**src/rtl/dcache_ctrl.sv**
```systemverilog
// Direct-mapped, write-through, no-write-allocate data cache controller.
// Each line holds one 32-bit word. Addresses at or above MMIO_BASE bypass the cache.
`timescale 1ns/1ps

module dcache_ctrl #(
  parameter int          LINES     = 16,
  parameter logic [31:0] MMIO_BASE = 32'hFFFF_F000
) (
  input  logic        clk,
  input  logic        rst,
  input  logic        cpu_req,
  input  logic        cpu_we,
  input  logic [31:0] cpu_addr,
  input  logic [31:0] cpu_wdata,
  output logic [31:0] cpu_rdata,
  output logic        dstall,
  output logic        mem_req,
  output logic        mem_we,
  output logic [31:0] mem_addr,
  output logic [31:0] mem_wdata,
  input  logic [31:0] mem_rdata,
  input  logic        mem_ack,
  output logic [15:0] hit_cnt,
  output logic [15:0] miss_cnt
);

  localparam int IDX_W = $clog2(LINES);
  localparam int TAG_W = 30 - IDX_W;

  typedef enum logic [1:0] {IDLE, FILL, WRITE, RESP} state_t;

  state_t state, state_nxt;

  // Line storage: only the valid bits are reset; they alone gate hits.
  logic [LINES-1:0] valid;
  logic [TAG_W-1:0] tag_mem  [LINES];
  logic [31:0]      data_mem [LINES];

  // Transaction captured when leaving IDLE, so the memory request stays
  // stable even if the CPU inputs change.
  logic [29:0] lat_word;
  logic [31:0] lat_wdata;
  logic        lat_cacheable;
  logic [31:0] resp_data;

  logic [IDX_W-1:0] cpu_idx;
  logic [TAG_W-1:0] cpu_tag;
  logic [IDX_W-1:0] lat_idx;
  logic [TAG_W-1:0] lat_tag;
  logic             cpu_cacheable;
  logic             cpu_hit;
  logic             lat_tag_hit;
  logic             start_txn;
  logic             count_hit;
  logic             count_miss;
  logic             unused_addr_bits;

  assign cpu_idx          = cpu_addr[2+IDX_W-1:2];
  assign cpu_tag          = cpu_addr[31:2+IDX_W];
  assign lat_idx          = lat_word[IDX_W-1:0];
  assign lat_tag          = lat_word[29:IDX_W];
  assign cpu_cacheable    = (cpu_addr < MMIO_BASE);
  assign cpu_hit          = cpu_cacheable && valid[cpu_idx] && (tag_mem[cpu_idx] == cpu_tag);
  assign lat_tag_hit      = valid[lat_idx] && (tag_mem[lat_idx] == lat_tag);
  assign mem_addr         = {lat_word, 2'b00};
  assign mem_wdata        = lat_wdata;
  assign unused_addr_bits = ^cpu_addr[1:0];

  // Next-state and output decode; stalls and memory requests follow the state.
  always_comb begin
    state_nxt  = state;
    dstall     = 1'b0;
    mem_req    = 1'b0;
    mem_we     = 1'b0;
    cpu_rdata  = 32'h0;
    start_txn  = 1'b0;
    count_hit  = 1'b0;
    count_miss = 1'b0;
    case (state)
      IDLE: begin
        if (cpu_req) begin
          if (cpu_we) begin
            dstall    = 1'b1;
            start_txn = 1'b1;
            state_nxt = WRITE;
          end else if (cpu_hit) begin
            cpu_rdata = data_mem[cpu_idx];
            count_hit = 1'b1;
          end else begin
            dstall     = 1'b1;
            start_txn  = 1'b1;
            count_miss = cpu_cacheable;
            state_nxt  = FILL;
          end
        end
      end
      FILL: begin
        dstall  = 1'b1;
        mem_req = 1'b1;
        if (mem_ack) state_nxt = RESP;
      end
      WRITE: begin
        dstall  = 1'b1;
        mem_req = 1'b1;
        mem_we  = 1'b1;
        if (mem_ack) state_nxt = RESP;
      end
      RESP: begin
        cpu_rdata = resp_data;
        state_nxt = IDLE;
      end
      default: state_nxt = IDLE;
    endcase
  end

  // State register; reset abandons any outstanding memory transaction.
  always_ff @(posedge clk or negedge rst) begin
    if (!rst) state <= IDLE;
    else      state <= state_nxt;
  end

  // Capture the request on entry to FILL/WRITE and the fill data on acknowledge.
  always_ff @(posedge clk or negedge rst) begin
    if (!rst) begin
      lat_word      <= 30'h0;
      lat_wdata     <= 32'h0;
      lat_cacheable <= 1'b0;
      resp_data     <= 32'h0;
    end else begin
      if (start_txn) begin
        lat_word      <= cpu_addr[31:2];
        lat_wdata     <= cpu_wdata;
        lat_cacheable <= cpu_cacheable;
      end
      if (state == FILL && mem_ack) resp_data <= mem_rdata;
    end
  end

  // Valid bits: set by a cacheable fill, cleared only by reset.
  always_ff @(posedge clk or negedge rst) begin
    if (!rst) valid <= '0;
    else if (state == FILL && mem_ack && lat_cacheable) valid[lat_idx] <= 1'b1;
  end

  // Tag/data arrays: filled on load miss, patched on a store that hits (write-through).
  always_ff @(posedge clk) begin
    if (state == FILL && mem_ack && lat_cacheable) begin
      tag_mem[lat_idx]  <= lat_tag;
      data_mem[lat_idx] <= mem_rdata;
    end else if (state == WRITE && mem_ack && lat_cacheable && lat_tag_hit) begin
      data_mem[lat_idx] <= lat_wdata;
    end
  end

  // Saturating hit/miss performance counters.
  always_ff @(posedge clk or negedge rst) begin
    if (!rst) begin
      hit_cnt  <= 16'h0;
      miss_cnt <= 16'h0;
    end else begin
      if (count_hit && hit_cnt != 16'hFFFF)   hit_cnt  <= hit_cnt + 16'd1;
      if (count_miss && miss_cnt != 16'hFFFF) miss_cnt <= miss_cnt + 16'd1;
    end
  end

endmodule

```
**config.mk**
```make
export PLATFORM = asap7
export DESIGN_NAME = dcache_ctrl
export DESIGN_NICKNAME = d
export VERILOG_FILES = /design/src/rtl/dcache_ctrl.sv
export SDC_FILE = /design/constraint.sdc
export NUM_CORES = 1
export LEC_CHECK = 0
export ABC_AREA = 1
export BUFFER_PORTS_ARGS = -buffer_cell BUFx2_ASAP7_75t_R
export CORE_MARGIN = 1
export CORE_UTILIZATION = 52
export CORNER = WC
export CTS_BUF_LIST = BUFx16f_ASAP7_75t_R
export DETAILED_ROUTE_END_ITERATION = 7
export HOLD_SLACK_MARGIN = 10.0
export PLACE_DENSITY_LB_ADDON = 0.12
export SLEW_MARGIN = 20
export SYNTH_ARGS = -nofsm -noshare
export SYNTH_HDL_FRONTEND = slang
export SYNTH_SLANG_ARGS = --single-unit
```
**constraint.sdc**
```tcl
# times in ps, capacitances in fF
create_clock -name clk -period 900 [get_ports clk]
set_clock_uncertainty 15 [all_clocks]
set_input_delay 135 -clock clk [delete_from_list [all_inputs] [get_ports clk]]
set_output_delay 135 -clock clk [all_outputs]
set_load 5 [all_outputs]
```
# Word level (Yosys, flattened, before mapping)

Memory sizes are Yosys's and may differ from the RTL's.
Cells that the tools add are included.

ROM bits: 0
Flip-flop bits (word level): 145
Logic and storage cells: 78
Memories kept: 2
Bits in latches: 0
Bits in writable memories: 928

Shift operators: 0
Multipliers: 0
Reduce and logical (&&, ||, !) cells: 14
Add/sub/neg operators: 2
Divide/modulo/power cells: 0
Eq/ne operators: 10
Bitwise operators: 2
$lt $le $gt $ge: 4
Multiplexer cells: 36

Memory list:

| name     | depth | bits a word | rd ports | clocked after memory_dff | wr ports | line | source |
|---|---|---|---|---|---|---|---|
| data_mem | 16    | 32          | 1        | 0                        | 1        | 37   | `logic [31:0] data_mem [LINES];` |
| tag_mem  | 16    | 26          | 2        | 0                        | 1        | 36   | `logic [TAG_W-1:0] tag_mem [LINES];` |

Operators with widths:

| operator                                                          | number |
|---|---|
| two-way mux 32 bit                                                | 4 |
| case mux 32 bit (2 select lines)                                  | 1 |
| equality test 26 bit                                              | 2 |
| adder 16 x 1 -> 16 bit, second input constant                     | 2 |
| less-than comparator 32 bit, second input constant                | 1 |
| != test 16 bit, second input constant                             | 2 |
| two-way mux 1 bit                                                 | 22 |
| OR 16 bit                                                         | 1 |
| logical AND 1 bit                                                 | 11 |
| less-than comparator 4 x 5 -> 1 bit, second input constant        | 2 |
| binary-select mux 1 bit (select 4 bit)                            | 2 |
| two-way mux 2 bit                                                 | 4 |
| case mux 2 bit (3 select lines)                                   | 1 |
| demux 1 bit (select 4 bit)                                        | 1 |
| equality test 2 bit, second input constant                        | 2 |
| greater-or-equal comparator 4 x 1 -> 1 bit, second input constant | 1 |
| != test 3 bit, second input constant                              | 1 |
| AND reduction 3 bit                                               | 1 |
| equality test 2 x 1 -> 1 bit, second input constant               | 1 |
| zero test 2 bit                                                   | 1 |
| != test 2 x 1 -> 1 bit, second input constant                     | 1 |
| != test 2 bit, second input constant                              | 1 |
| case mux 1 bit (2 select lines)                                   | 1 |
| OR reduction 2 bit                                                | 1 |
| OR 1 bit                                                          | 1 |

# Longest topological paths before layout

Gate-level depths: netlist of the first run.

Depth after elaboration: 9
Gate-level depth with buffers: 22
Mapped depth without buffers: 17

# Worst setup path after synthesis of the first run

OpenSTA, ideal clock, no wires.

Kind: in2out
Start point: input port cpu_addr[4]
End point: output port cpu_rdata[10]
Required time: 750.0 ps
Path slack: -52.9 ps
Arrival: 802.9 ps
Stages: 17
Path through: BUFx2 -> INVx1 -> BUFx2 -> BUFx2 -> AOI21x1 -> AOI21x1 -> AND2x2 -> OAI21x1 -> NAND2x1 -> NOR2x1 -> NAND2x1 -> NOR3x1 -> NAND3x1 -> INVx2 -> NAND2x1 -> BUFx2 -> OAI21x1

Word-level cells in the longest chain between the ends: 8
Elaborated cells on any way between the ends: 12
Classes of those cells: 1 x order compare; 1 x eq/ne; 6 x mux; 2 x reduce/logical; 2 x memory

Ends and longest elaborated chain:

| what                                                                                | line | source |
|---|---|---|
| from (decl)                                                                         | 13   | `input logic [31:0] cpu_addr,` |
| parallel branches: the longest is 4 deep, another holds less-than comparator 32 bit | --   |  |
| two-way mux 32 bit *                                                                | 86   | `end else if (cpu_hit) begin` |
| two-way mux 32 bit *                                                                | 82   | `if (cpu_we) begin` |
| two-way mux 32 bit *                                                                | 81   | `if (cpu_req) begin` |
| case mux 32 bit (2 select lines) *                                                  | 79   | `case (state)` |
| to (decl)                                                                           | 15   | `output logic [31:0] cpu_rdata,` |

Every way passes the cells marked *. The select of a mux whose other input is x is not followed.

# Worst setup path in the final report of the first run

Start point: input port cpu_addr[2]
End point: output port cpu_rdata[14]

Same word-level chain as after synthesis.

==> summary.md, run 1 <==
| Metric | Value |
|---|---|
| Outcome | complete, but fails checks |
| Violated checks | negative setup slack |
| Overflow after GRT | 0 |
| CTS HTree Levels | 3 |
| Reg clk slew, reported paths | 23 ps |
| Buffers & Inverters on Critical Path | 8 |
| Routed Antenna Nets | 0 |
| Grt peak-use layer | M2 |
| Pins Over Slew Limit | 0 |
| Sum Neg Setup Slack | -422 ps |
| DRT iter0 DRCs | 1116 |
| CP max stage cell | BUFx6f |
| GR Layer Usage M4 | 2.99% |
| Ys flop type | DFFHQNx1 |
| Post-synth cell types | 38 |
| Remaining routing DRC violations | 0 |
| Worst r2r src | lat_word[1] |
| Worst R2R Path Depth | 20 |
| CTS tree | done |
| M3 GRT Util | 35.8% |
| First-pass GRT wire length | 40200 um |
| CP Depth | 21 |
| Worst slew margin | 19.5% |
| Crit path cell chain | BUFx12f > BUFx12f > BUFx12f > BUFx12f > BUFx12f > OAI21x1 > OAI21x1 > OAI21x1 > NOR2x1 > NOR3x1 > NOR2x1 > NAND2x1 > NOR2x1 > NAND2x1 > NOR2x1 > NAND3x2 > INVx4 > NAND2x2 > BUFx6f > OAI21x1 > BUFx3 |
| Async SR Flop Fraction | 13.5% |
| Yosys reg bits | 1073 |
| GR Util M2 | 35.8% |
| Hold Violations, Final | 0 |
| Routability cong. | 0.600 |
| Kind of critical path | in -> out |
| Crit path max fanout | 7 |
| Hpwl dp | 19000 um |
| Routed wire length | 28300 um |
| Share of post-route cells with drive strength above 1 | 17.0% |
| Clock Latency Late Sink | 130 ps |
| M3 wire len | 14900 um |
| Placed Cells | 8936 |
| Required time of the critical path | 750 ps |
| FMAX | 1090 MHz |
| Nature of the critical path endpoint | primary output |
| 1st-pass router iterations | 4 |
| Inserted Clock Buffers | 66 |
| Via Count | 74800 |
| Worst Tran Pin Value | 257 ps |
| RSZ-0062 raised after global routing | true |
| Synthesis-to-layout area growth | 10.1% |
| CTS root buffer | BUFx16f |
| I/O pin count | 232 |
| CP Launch Type | input pin |
| Mapped cell area | 976 um2 |
| I/O Buffers | 227 |
| Crit. Startpoint | cpu_addr[2] |
| CTS sink count | 1073 |
| FP Rows | 160 |
| GRT Overall Usage | 16.1% |
| Net count, final | 8826 |
| Final cycle utilization of the critical path | 102% |
| Max stage delay on crit path | 44 ps |
| Sequential element share of the synthesized area | 33.3% |
| Hold Crit Class | in -> async |
| Crit path arrival time | 771 ps |
| M4 WL | 3080 um |
| Setup violators final | 39 |
| R2r endpoint | data_mem[1][3] |
| Crit path to | cpu_rdata[14] |
| CTS Buffer Depth | 3 |
| Wl on M2 | 9500 um |
| CP dominant cell by count | BUFx12f |
| Post-route setup slack | -20.9 ps |
| Via-to-Cell Ratio | 8.15 |
| Max_cap viols | 0 |
| VDD IR max | 3.11 mV |
| Core Footprint | 0.00187 mm2 |
| Fin crit period | 921 ps |
| R2R Setup Slk | -2 ps |
| Die Y | 45.3 um |
| Cell Pwr Density | 5050 mW/mm2 |
| Worst path top cell family by delay | simple AND/OR/NAND/NOR gates |
| Initial Util | 52.3% |
| Drt wl/cell | 3.08 um |
| Mapped Avg Cell Area | 0.119 um2 |
| Number of diodes | 0 |
| Static Leakage | 12900 nW |
| Vias in the first global route | 64700 |
| Largest net degree at the start of global routing | 82 |
| Die X | 45.3 um |
| Cells after Synth | 8230 |
| Yosys warns | 1 |
| Fin cells | 9180 |
| Die area | 0.00205 mm2 |
-- routing by layer --
layer | part of all wire [%] | vias up
M3 | 53 | 4719
M5 | 3.0 | 4
M4 | 11 | 506
M7 | 0.021 | -
M2 | 34 | 42200
M6 | 0.0035 | 2
M1 | - | 27400
-- state kept, by name, indices dropped and copies added (netlist names) --
signal         count
mem_wdata         32
tag_mem          416
miss_cnt          16
hit_cnt           16
lat_word          30
state              2
lat_cacheable      1
resp_data         32
valid             16
data_mem         512
-- repair_timing --
item | 4_1_cts | 5_1_grt
endpoints found under the setup margin | 477 | 545
cloned | 6 | 4
resized for setup | 146 | 132
endpoints found under the hold margin | 104 | 0
setup buffers | 29 | 37
hold buffers | 44 | 0
pin swaps | 39 | 59
-- cells in the mapped netlist, drive strengths merged, types with 103 or more instances --
cell type | n | area (um2)
AND2 | 122 | 10.7
AO21 | 950 | 83.1
AOI21 | 434 | 50.6
BUF | 664 | 51.4
DFFASRHQN | 145 | 55.0
DFFHQN | 928 | 271
INV | 1245 | 54.6
NAND2 | 741 | 65.1
NAND3 | 103 | 16.7
NOR2 | 844 | 74.1
OA21 | 171 | 17.5
OAI21 | 1505 | 176
-- cell usage in the layout (no fill, tap or decap), types with 58 or more instances in the layout --
| master | count |
|---|---|
| OAI22x1 | 59 |
| OA21x2 | 171 |
| NAND3x1 | 90 |
| DFFASRHQNx1 | 145 |
| AND2x2 | 120 |
| BUFx6f | 180 |
| AOI21x1 | 434 |
| BUFx16f | 70 |
| BUFx2 | 482 |
| AOI22x1 | 86 |
| NAND2x1 | 724 |
| DFFHQNx1 | 928 |
| NOR2x1 | 831 |
| NOR3x1 | 81 |
| TIEHIx1 | 145 |
| BUFx12f | 58 |
| INVx1 | 1218 |
| BUFx3 | 131 |
| AO21x1 | 950 |
| OAI21x1 | 1505 |
-- worst min-delay path by stage --
stage | from | endpoint
after detailed placement | valid[0] | valid[0]
final | rst | resp_data[10]
after CTS | mem_rdata[18] | resp_data[18]
after global routing | cpu_wdata[25] | mem_wdata[25]
after floorplan | valid[0] | valid[0]
after global placement | miss_cnt[7] | miss_cnt[7]
-- final cells by class --
cell class	count	area (um2)
Clock buffer	70	22.5
Clock inverter	52	4.26
Fill cell	10100	794
Inverter	1245	55.6
Multi-Input combinational cell	5246	548
Sequential cell	1073	326
Tap cell	401	11.7
Tie cell	147	6.43
Timing Repair Buffer	945	100
Timing Repair inverter	1	0.0875
-- per-stage QoR --
stage | setup WS, ps | util (%) | cell area, um2 | total power [mW] | hold WS, ps
finish | -20.9 | 57.5 | 1070 | 5.42 | 20.7
global route | -36.9 | 57.5 | 1070 | 5.58 | 14.3
CTS | -12.8 | 56.9 | 1060 | 5.36 | 10.1
detailed placement | -63.2 | 54.8 | 1020 | 4.50 | 67.2
global placement | -61.6 | 54.7 | 1020 | 4.48 | 66.7
floorplan | 0.977 | - | 983 | 4.02 | 63.2
-- where the power goes --
group,total (mW),internal [mW],switching [mW]
Sequential,1.99,1.74,0.244
Clock,0.867,0.436,0.431
Combinational,2.57,0.938,1.62
Total,5.42,3.12,2.30
-- kinds of logic (layout without fill, tap and decap cells) --
group,count (synthesis),after routing,synth area share [%]
AOI/OAI and AO/OA,3249,3249,36.2
xor gates and xnor gates,33,33,0.542
buffers and inverters,1909,2313,10.9
DFF,1073,1073,33.3
other,2,147,0.00896
and+or+nand+nor,1964,1964,19.1
(Power assumes the default switching activity.)
==> run 2, diff against run 1 <==
==> constraint.sdc (replaced) <==
# times in ps, capacitances in fF
create_clock -name clk -period 900 [get_ports clk]
set_clock_uncertainty 15 [all_clocks]
set_input_delay 135 -clock clk [delete_from_list [all_inputs] [get_ports clk]]
set_output_delay 135 -clock clk [all_outputs]
set_load 1 [all_outputs]
==> run 2 against run 1 <==
  * The flow still finishes with violations (negative setup slack)
  * Core utilization is 0.081 points lower
  * Via count is 1.1% higher
  * Routed wire length up 0.83%
==> summary.md, run 2 (synthesized netlist as in run 1, its figures left out) <==
| Metric | Value |
|---|---|
| Max stage delay on crit path | 46 ps (+2 ps) |
| Die area | 0.00205 mm2 (unchanged) |
| Crit path max fanout | 9 (+2) |
| FP Rows | 160 (unchanged) |
| Largest regs | data_mem x512, tag_mem x416 |
| Largest net degree at the start of global routing | 101 (+23%) |
| Max_cap viols | 0 (unchanged) |
| M3 wire len | 14800 um (-0.31%) |
| Synthesis-to-layout area growth | 9.90% |
| Static Leakage | 12900 nW (+0.25%) |
| Hold Crit Class | in -> reg |
| Post-route setup slack | -11.9 ps (+9.01 ps) |
| Inserted Clock Buffers | 67 (+1.5%) |
| Die Y | 45.3 um (unchanged) |
| Required time of the critical path | 750 ps (about the same) |
| Hold Violations, Final | 0 (unchanged) |
| Routed wire length | 28600 um (+0.83%) |
| Pins Over Slew Limit | 0 (unchanged) |
| Setup violators final | 18 (-54%) |
| M4 WL | 3150 um (+2.3%) |
| R2R Setup Slk | 2 ps (+4 ps) |
| Worst Tran Pin Value | 257 ps (-0.504 ps) |
| Routability cong. | 0.608 (+1.3%) |
| Most common cell after layout, fill and taps aside | OAI21x1 |
| CTS sink count | 1073 (unchanged) |
| Worst slew margin | 19.7% (+0.16 points) |
| FMAX | 1100 MHz (+0.99%) |
| Drt wl/cell | 3.12 um (+1.1%) |
| Via Count | 75700 (+1.1%) |
| VDD IR max | 2.62 mV (-16%) |
| CTS root buffer | BUFx16f |
| Overflow after GRT | 0 (unchanged) |
| CP max stage cell | BUFx4f |
| Net count, final | 8811 (-0.17%) |
| First-pass GRT wire length | 40300 um (+0.14%) |
| CP dominant cell by count | NAND2x1 |
| Wl on M2 | 9670 um (+1.8%) |
| CP Launch Type | input pin |
| I/O Buffers | 227 (unchanged) |
| Max FFs per register | 512 (unchanged) |
| Worst path top cell family by delay | buffers and inverters |
| Share of post-route cells with drive strength above 1 | 16.6% (-0.41 points) |
| Clock Latency Late Sink | 129 ps (about the same) |
| I/O pin count | 232 (unchanged) |
| GRT Overall Usage | 16.1% (+0.034 points) |
| RSZ-0062 raised after global routing | true |
| Cell area after layout | 0.00107 mm2 (-0.14%) |
| Total power | 5.32 mW (-1.8%) |
| Routed Antenna Nets | 0 (unchanged) |
| CTS tree | done |
| Initial Util | 52.3% (unchanged) |
| Fin crit period | 912 ps (-9.01 ps) |
| Violated checks | negative setup slack |
| 1st-pass router iterations | 6 (+2) |
| Core Footprint | 0.00187 mm2 (unchanged) |
| Area after DPL | 0.00102 mm2 (-0.11%) |
| Buffers & Inverters on Critical Path | 7 (-1) |
| Crit path cell chain | BUFx6f > BUFx12f > BUFx4f > NAND2x1 > AO21x1 > NAND2x1 > INVx1 > NOR2x1 > OAI21x1 > NAND2x2 > BUFx2 > NAND3x1 > NOR2x1 > NAND2x1 > NOR2x2 > BUFx12f > NAND3x2 > AOI21x1 > BUFx3 |
| Number of diodes | 0 (unchanged) |
| Outcome | complete, but fails checks |
| Cell Pwr Density | 4960 mW/mm2 (-1.7%) |
| Nature of the critical path endpoint | primary output |
| Final cycle utilization of the critical path | 101% (-1.0 points) |
| Reg clk slew, reported paths | 21 ps (about the same) |
| DRT iter0 DRCs | 1120 (+0.36%) |
| Via-to-Cell Ratio | 8.26 (+1.4%) |
| Commonest non-fill, non-tap cells in the layout | OAI21x1, INVx1, AO21x1 |
| Kind of critical path | in -> out |
| Vias in the first global route | 64300 (-0.62%) |
| Hpwl dp | 19100 um (+0.18%) |
| Crit path arrival time | 762 ps (-9 ps) |
| Die X | 45.3 um (unchanged) |
| Top reg by flops | data_mem |
| CTS Buffer Depth | 3 (unchanged) |
| CTS HTree Levels | 3 (unchanged) |
| Remaining routing DRC violations | 0 (unchanged) |
run 2: tightest hold or removal path: stages:
cell and delay (ps):
BUFx2 24, NAND2x1 17, NAND2x1 13
run 2: path summary, 6_finish.rpt:
check | startpoint | end | depth (start not counted)
hold reg to reg | miss_cnt[14] | miss_cnt[14] | 1
hold / removal | cpu_wdata[29] | mem_wdata[29] | 3
setup / recovery | cpu_addr[2] | cpu_rdata[25] | 19
setup reg to reg | lat_word[2] | data_mem[4][26] | 19
min in group asynchronous | rst | resp_data[9] | 2
max in group asynchronous | rst | lat_word[19] | 3
run 2: cell type report:
class | instances | area, um2
Fill cell | 10300 | 796
Multi-Input combinational cell | 5246 | 547
Sequential cell | 1073 | 326
Timing Repair Buffer | 927 | 100
Inverter | 1245 | 55.5
Clock buffer | 70 | 22.5
Tap cell | 401 | 11.7
Tie cell | 147 | 6.43
Clock inverter | 48 | 3.22
Timing Repair inverter | 3 | 0.539
run 2: repair_timing:
action | 4_1_cts | 5_1_grt
pin swaps | 9 | 49
gates resized for setup | 139 | 139
endpoints found under the hold margin | 14 | 0
setup buffers | 13 | 64
gates cloned | 9 | 14
hold buffers | 1 | 0
setup endpoints to repair | 534 | 545
run 2: power breakdown:
part / total (mW) / switching [mW] / internal (mW) / leakage, nW
sequential: 1.99 / 0.247 / 1.74 / 2830
clock: 0.850 / 0.418 / 0.431 / 534
combinational: 2.48 / 1.54 / 0.932 / 9580
total: 5.32 / 2.21 / 3.10 / 12900
run 2: per-stage QoR:
| step | setup TNS [ps] | utilization [%] | setup WS (ps) | hold WS [ps] | instances |
|---|---|---|---|---|---|
| global route | -504 | 57.4 | -31.5 | 13.9 | 9160 |
| finish | -77.0 | 57.4 | -11.9 | 25.9 | 9160 |
| CTS | -1.31 | 56.6 | -1.31 | 10.1 | 9068 |
| floorplan | 0 | - | 7.62 | 63.2 | 8375 |
| global placement | -5123 | 54.6 | -29.8 | 66.5 | 8920 |
| detailed placement | -7127 | 54.7 | -31.7 | 65.6 | 8927 |
run 2: per-layer routing:
metal	vias up	part of all wire [%]	global-route usage [%]
M1	27300	-	-
M2	42700	34	36.5
M3	5119	52	35.2
M4	518	11	2.85
M5	0	3.2	3.24
M6	0	0	0
M7	-	0	0
==> run 3, diff against run 2 <==
--- a/config.mk
+++ b/config.mk
@@ -5,10 +5,9 @@
 export SDC_FILE = /design/constraint.sdc
 export NUM_CORES = 1
 export LEC_CHECK = 0
-export ABC_AREA = 1
 export BUFFER_PORTS_ARGS = -buffer_cell BUFx2_ASAP7_75t_R
 export CORE_MARGIN = 1
-export CORE_UTILIZATION = 52
+export CORE_UTILIZATION = 57
 export CORNER = WC
 export CTS_BUF_LIST = BUFx16f_ASAP7_75t_R
 export DETAILED_ROUTE_END_ITERATION = 7
==> run 3 against run 2 <==
  * The flow still finishes with violations (negative setup slack)
  * Total power shrank 5.0%
  * Routed wire length increased by 16%
  * Global-route usage grew 3.9 points
  * Largest cell class unchanged
==> summary.md, run 3 <==
| Metric | Value |
|---|---|
| Outcome | complete, but fails checks |
| Violated checks | negative setup slack |
| R2R Setup Slk | -5 ps (-7 ps) |
| Ys flop type | DFFHQNx1 |
| Inserted Clock Buffers | 66 (-1.5%) |
| Hpwl dp | 20200 um (+6.2%) |
| Reg clk slew, reported paths | 22 ps (about the same) |
| CTS HTree Levels | 3 (unchanged) |
| Sum Neg Setup Slack | -2566 ps (-2489 ps) |
| Number of diodes | 0 (unchanged) |
| CP dominant cell by count | BUFx12f |
| FP Rows | 152 (-5.0%) |
| Die Y | 43.4 um (-4.3%) |
| Overflow after GRT | 0 (unchanged) |
| Yosys reg bits | 1073 (unchanged) |
| Post-route setup slack | -84.2 ps (-72.3 ps) |
| Net count, final | 7797 (-12%) |
| Crit path max fanout | 7 (-2) |
| FF/Latch Area | 326 um2 (unchanged) |
| Commonest non-fill, non-tap cells in the layout | DFFHQNx1, NAND2x1, INVx1 |
| Crit path arrival time | 834 ps (+72 ps) |
| Crit path to | cpu_rdata[22] |
| Routed Antenna Nets | 0 (unchanged) |
| Static Leakage | 12000 nW (-7.6%) |
| Remaining routing DRC violations | 0 (unchanged) |
| Largest net degree at the start of global routing | 95 (-5.9%) |
| Top cells by area, synth | DFFHQNx1, AOI221x1, NAND2x1 |
| RSZ-0062 raised after global routing | true |
| Setup violators final | 73 (+55) |
| Top reg by flops | data_mem |
| Core Footprint | 0.00170 mm2 (-9.3%) |
| Drt wl/cell | 4.06 um (+30%) |
| Pins Over Slew Limit | 0 (unchanged) |
| Nature of the critical path endpoint | primary output |
| Total power | 5.06 mW (-5.0%) |
| Required time of the critical path | 750 ps (about the same) |
| GRT Overall Usage | 20.0% (+3.9 points) |
| Leading area contributor after synthesis | DFFHQNx1 |
| Yosys warns | 1 (unchanged) |
| Hold Violations, Final | 0 (unchanged) |
| Post-synth top cells | DFFHQNx1, NAND2x1, BUFx2, INVx1, AND3x1 |
| Routability cong. | 0.644 (+5.8%) |
| Worst r2r src | lat_word[1] |
| Post-synth cell types | 41 (+7.9%) |
| Fin crit period | 984 ps (+72.3 ps) |
| CP max stage cell | OR5x1 |
| Max_cap viols | 0 (unchanged) |
| Largest regs | data_mem x512, tag_mem x416 |
| Cell Pwr Density | 4900 mW/mm2 (-1.3%) |
| I/O pin count | 232 (unchanged) |
| First-pass GRT wire length | 45600 um (+13%) |
| Hold Crit Class | in -> async |
| Cells after Synth | 7586 (-7.8%) |
| Placed Cells | 7954 (-11%) |
| Most common cell after layout, fill and taps aside | DFFHQNx1 |
| Die area | 0.00188 mm2 (-8.5%) |
| CTS sink count | 1073 (unchanged) |
| Final core occ | 60.9% (+3.5 points) |
| Final cycle utilization of the critical path | 109% (+8.0 points) |
| VDD IR max | 2.88 mV (+10%) |
| Worst slew margin | 7.62% (-12 points) |
| Fin cells | 8131 (-11%) |
| Mapped cell area | 975 um2 (about the same) |
| Vias in the first global route | 69000 (+7.3%) |
| 1st-pass router iterations | 5 (-1) |
| Mapped Avg Cell Area | 0.129 um2 (+8.4%) |
| Multi-input logic area | 551 um2 (+0.59%) |
| Share of post-route cells with drive strength above 1 | 27.9% (+11 points) |
| Die X | 43.4 um (-4.3%) |
| Routed wire length | 33000 um (+16%) |
| Async SR Flop Fraction | 13.5% (unchanged) |
| CTS tree | done |
| Worst R2R Path Depth | 15 (-4) |
| Worst Tran Pin Value | 296 ps (+38.7 ps) |
| Synth top area share | 27.7% (about the same) |
| Max stage delay on crit path | 82 ps (+37 ps) |
| Crit. Startpoint | cpu_addr[3] |
| CTS root buffer | BUFx16f |
| Synthesis-to-layout area growth | 5.86% |
| Via Count | 82200 (+8.7%) |
| Area after DPL | 994 um2 (-2.8%) |
| Most common cell in the synthesized netlist | DFFHQNx1 |
| Cell area after layout | 0.00103 mm2 (-3.8%) |
| CTS Buffer Depth | 3 (unchanged) |
| DRT iter0 DRCs | 2218 (+98%) |
| FMAX | 1020 MHz (-7.3%) |
| FILL cells | 9124 (-11%) |
| Clock Latency Late Sink | 130 ps (about the same) |
| Kind of critical path | in -> out |
| I/O Buffers | 227 (unchanged) |
| R2r endpoint | data_mem[5][25] |
| Initial Util | 57.5% (+5.3 points) |
| Via-to-Cell Ratio | 10.1 (+22%) |
| Max FFs per register | 512 (unchanged) |
| CP Launch Type | input pin |
| Crit path cell chain | BUFx12f > BUFx12f > BUFx12f > BUFx12f > NAND2x1 > OA211x2 > AO21x1 > XNOR2x2 > AO21x1 > OR4x1 > OR4x1 > OR5x1 > BUFx6f > BUFx6f > OAI22x1 > BUFx3 |
| Sequential element share of the synthesized area | 33.4% (about the same) |
-- run 3: cells by family after synthesis --
kind of cell / Yosys count / synth area share, %
AOI/OAI and AO/OA: 2576 / 35.3
and+or+nand+nor: 2248 / 20.4
buffers and inverters: 1645 / 10.2
DFF: 1073 / 33.4
xor gates and xnor gates: 42 / 0.694
other: 2 / 0.00897
-- run 3: worst min-delay path by stage --
stage | slack [ps] | start | endpoint | cells past startpoint
after floorplan | 69 | valid[13] | valid[13] | 1
after global placement | 74 | valid[13] | valid[13] | 1
after detailed placement | 74 | valid[4] | valid[4] | 1
after CTS | 11 | mem_rdata[0] | resp_data[0] | 2
after global routing | 18 | mem_rdata[0] | resp_data[0] | 2
final | 25 | rst | resp_data[27] | 2
-- run 3: worst max-delay path: cells and delay by family --
family | cells | cell delay [ps]
AOI/OAI and AO/OA | 4 | 135
xor gates and xnor gates | 1 | 64
and+or+nand+nor | 4 | 218
buffers and inverters | 7 | 246
-- run 3: per-stage QoR --
stage	hold WS, ps	setup slack (ps)
final	25.0	-84.2
after global routing	17.9	-84.0
after CTS	11.2	-62.6
after detailed placement	73.8	-102
after global placement	74.2	-93.3
after floorplan	68.8	2.71
-- run 3: repair_timing --
item | in CTS | in global routing
endpoints found under the hold margin | 25 | 0
endpoints found under the setup margin | 203 | 527
setup buffers | 13 | 4
resized for setup | 116 | 30
cloned | 3 | 8
hold buffers | 1 | 0
pin swaps | 21 | 27
-- run 3: metal layers --
metal	global-route usage, %	wire (um)	part of all wire (%)	up-vias
M1	-	-	-	27400
M2	44.2	9900	30	45500
M3	41.4	16100	49	8258
M4	5.66	5270	16	984
M5	6.07	1650	5.0	24
M6	0.0487	30	0.091	8
M7	0.248	53	0.16	-
-- run 3: layout make-up --
cell class / count / share of cell area [%]
clock buffer: 74 / 2.30
clock inverter: 48 / 0.271
inverter: 754 / 3.24
multi-input combinational: 4866 / 53.3
sequential: 1073 / 31.5
tap: 381 / 1.08
tie: 147 / 0.623
timing repair buffer: 788 / 7.64
-- run 3: where the power goes --
| part | switching (mW) | internal (mW) | total [mW] | leakage, nW |
|---|---|---|---|---|
| logic | 1.24 | 1.05 | 2.29 | 8580 |
| registers | 0.277 | 1.61 | 1.89 | 2830 |
| clock network | 0.426 | 0.452 | 0.879 | 557 |
| total | 1.94 | 3.10 | 5.06 | 12000 |
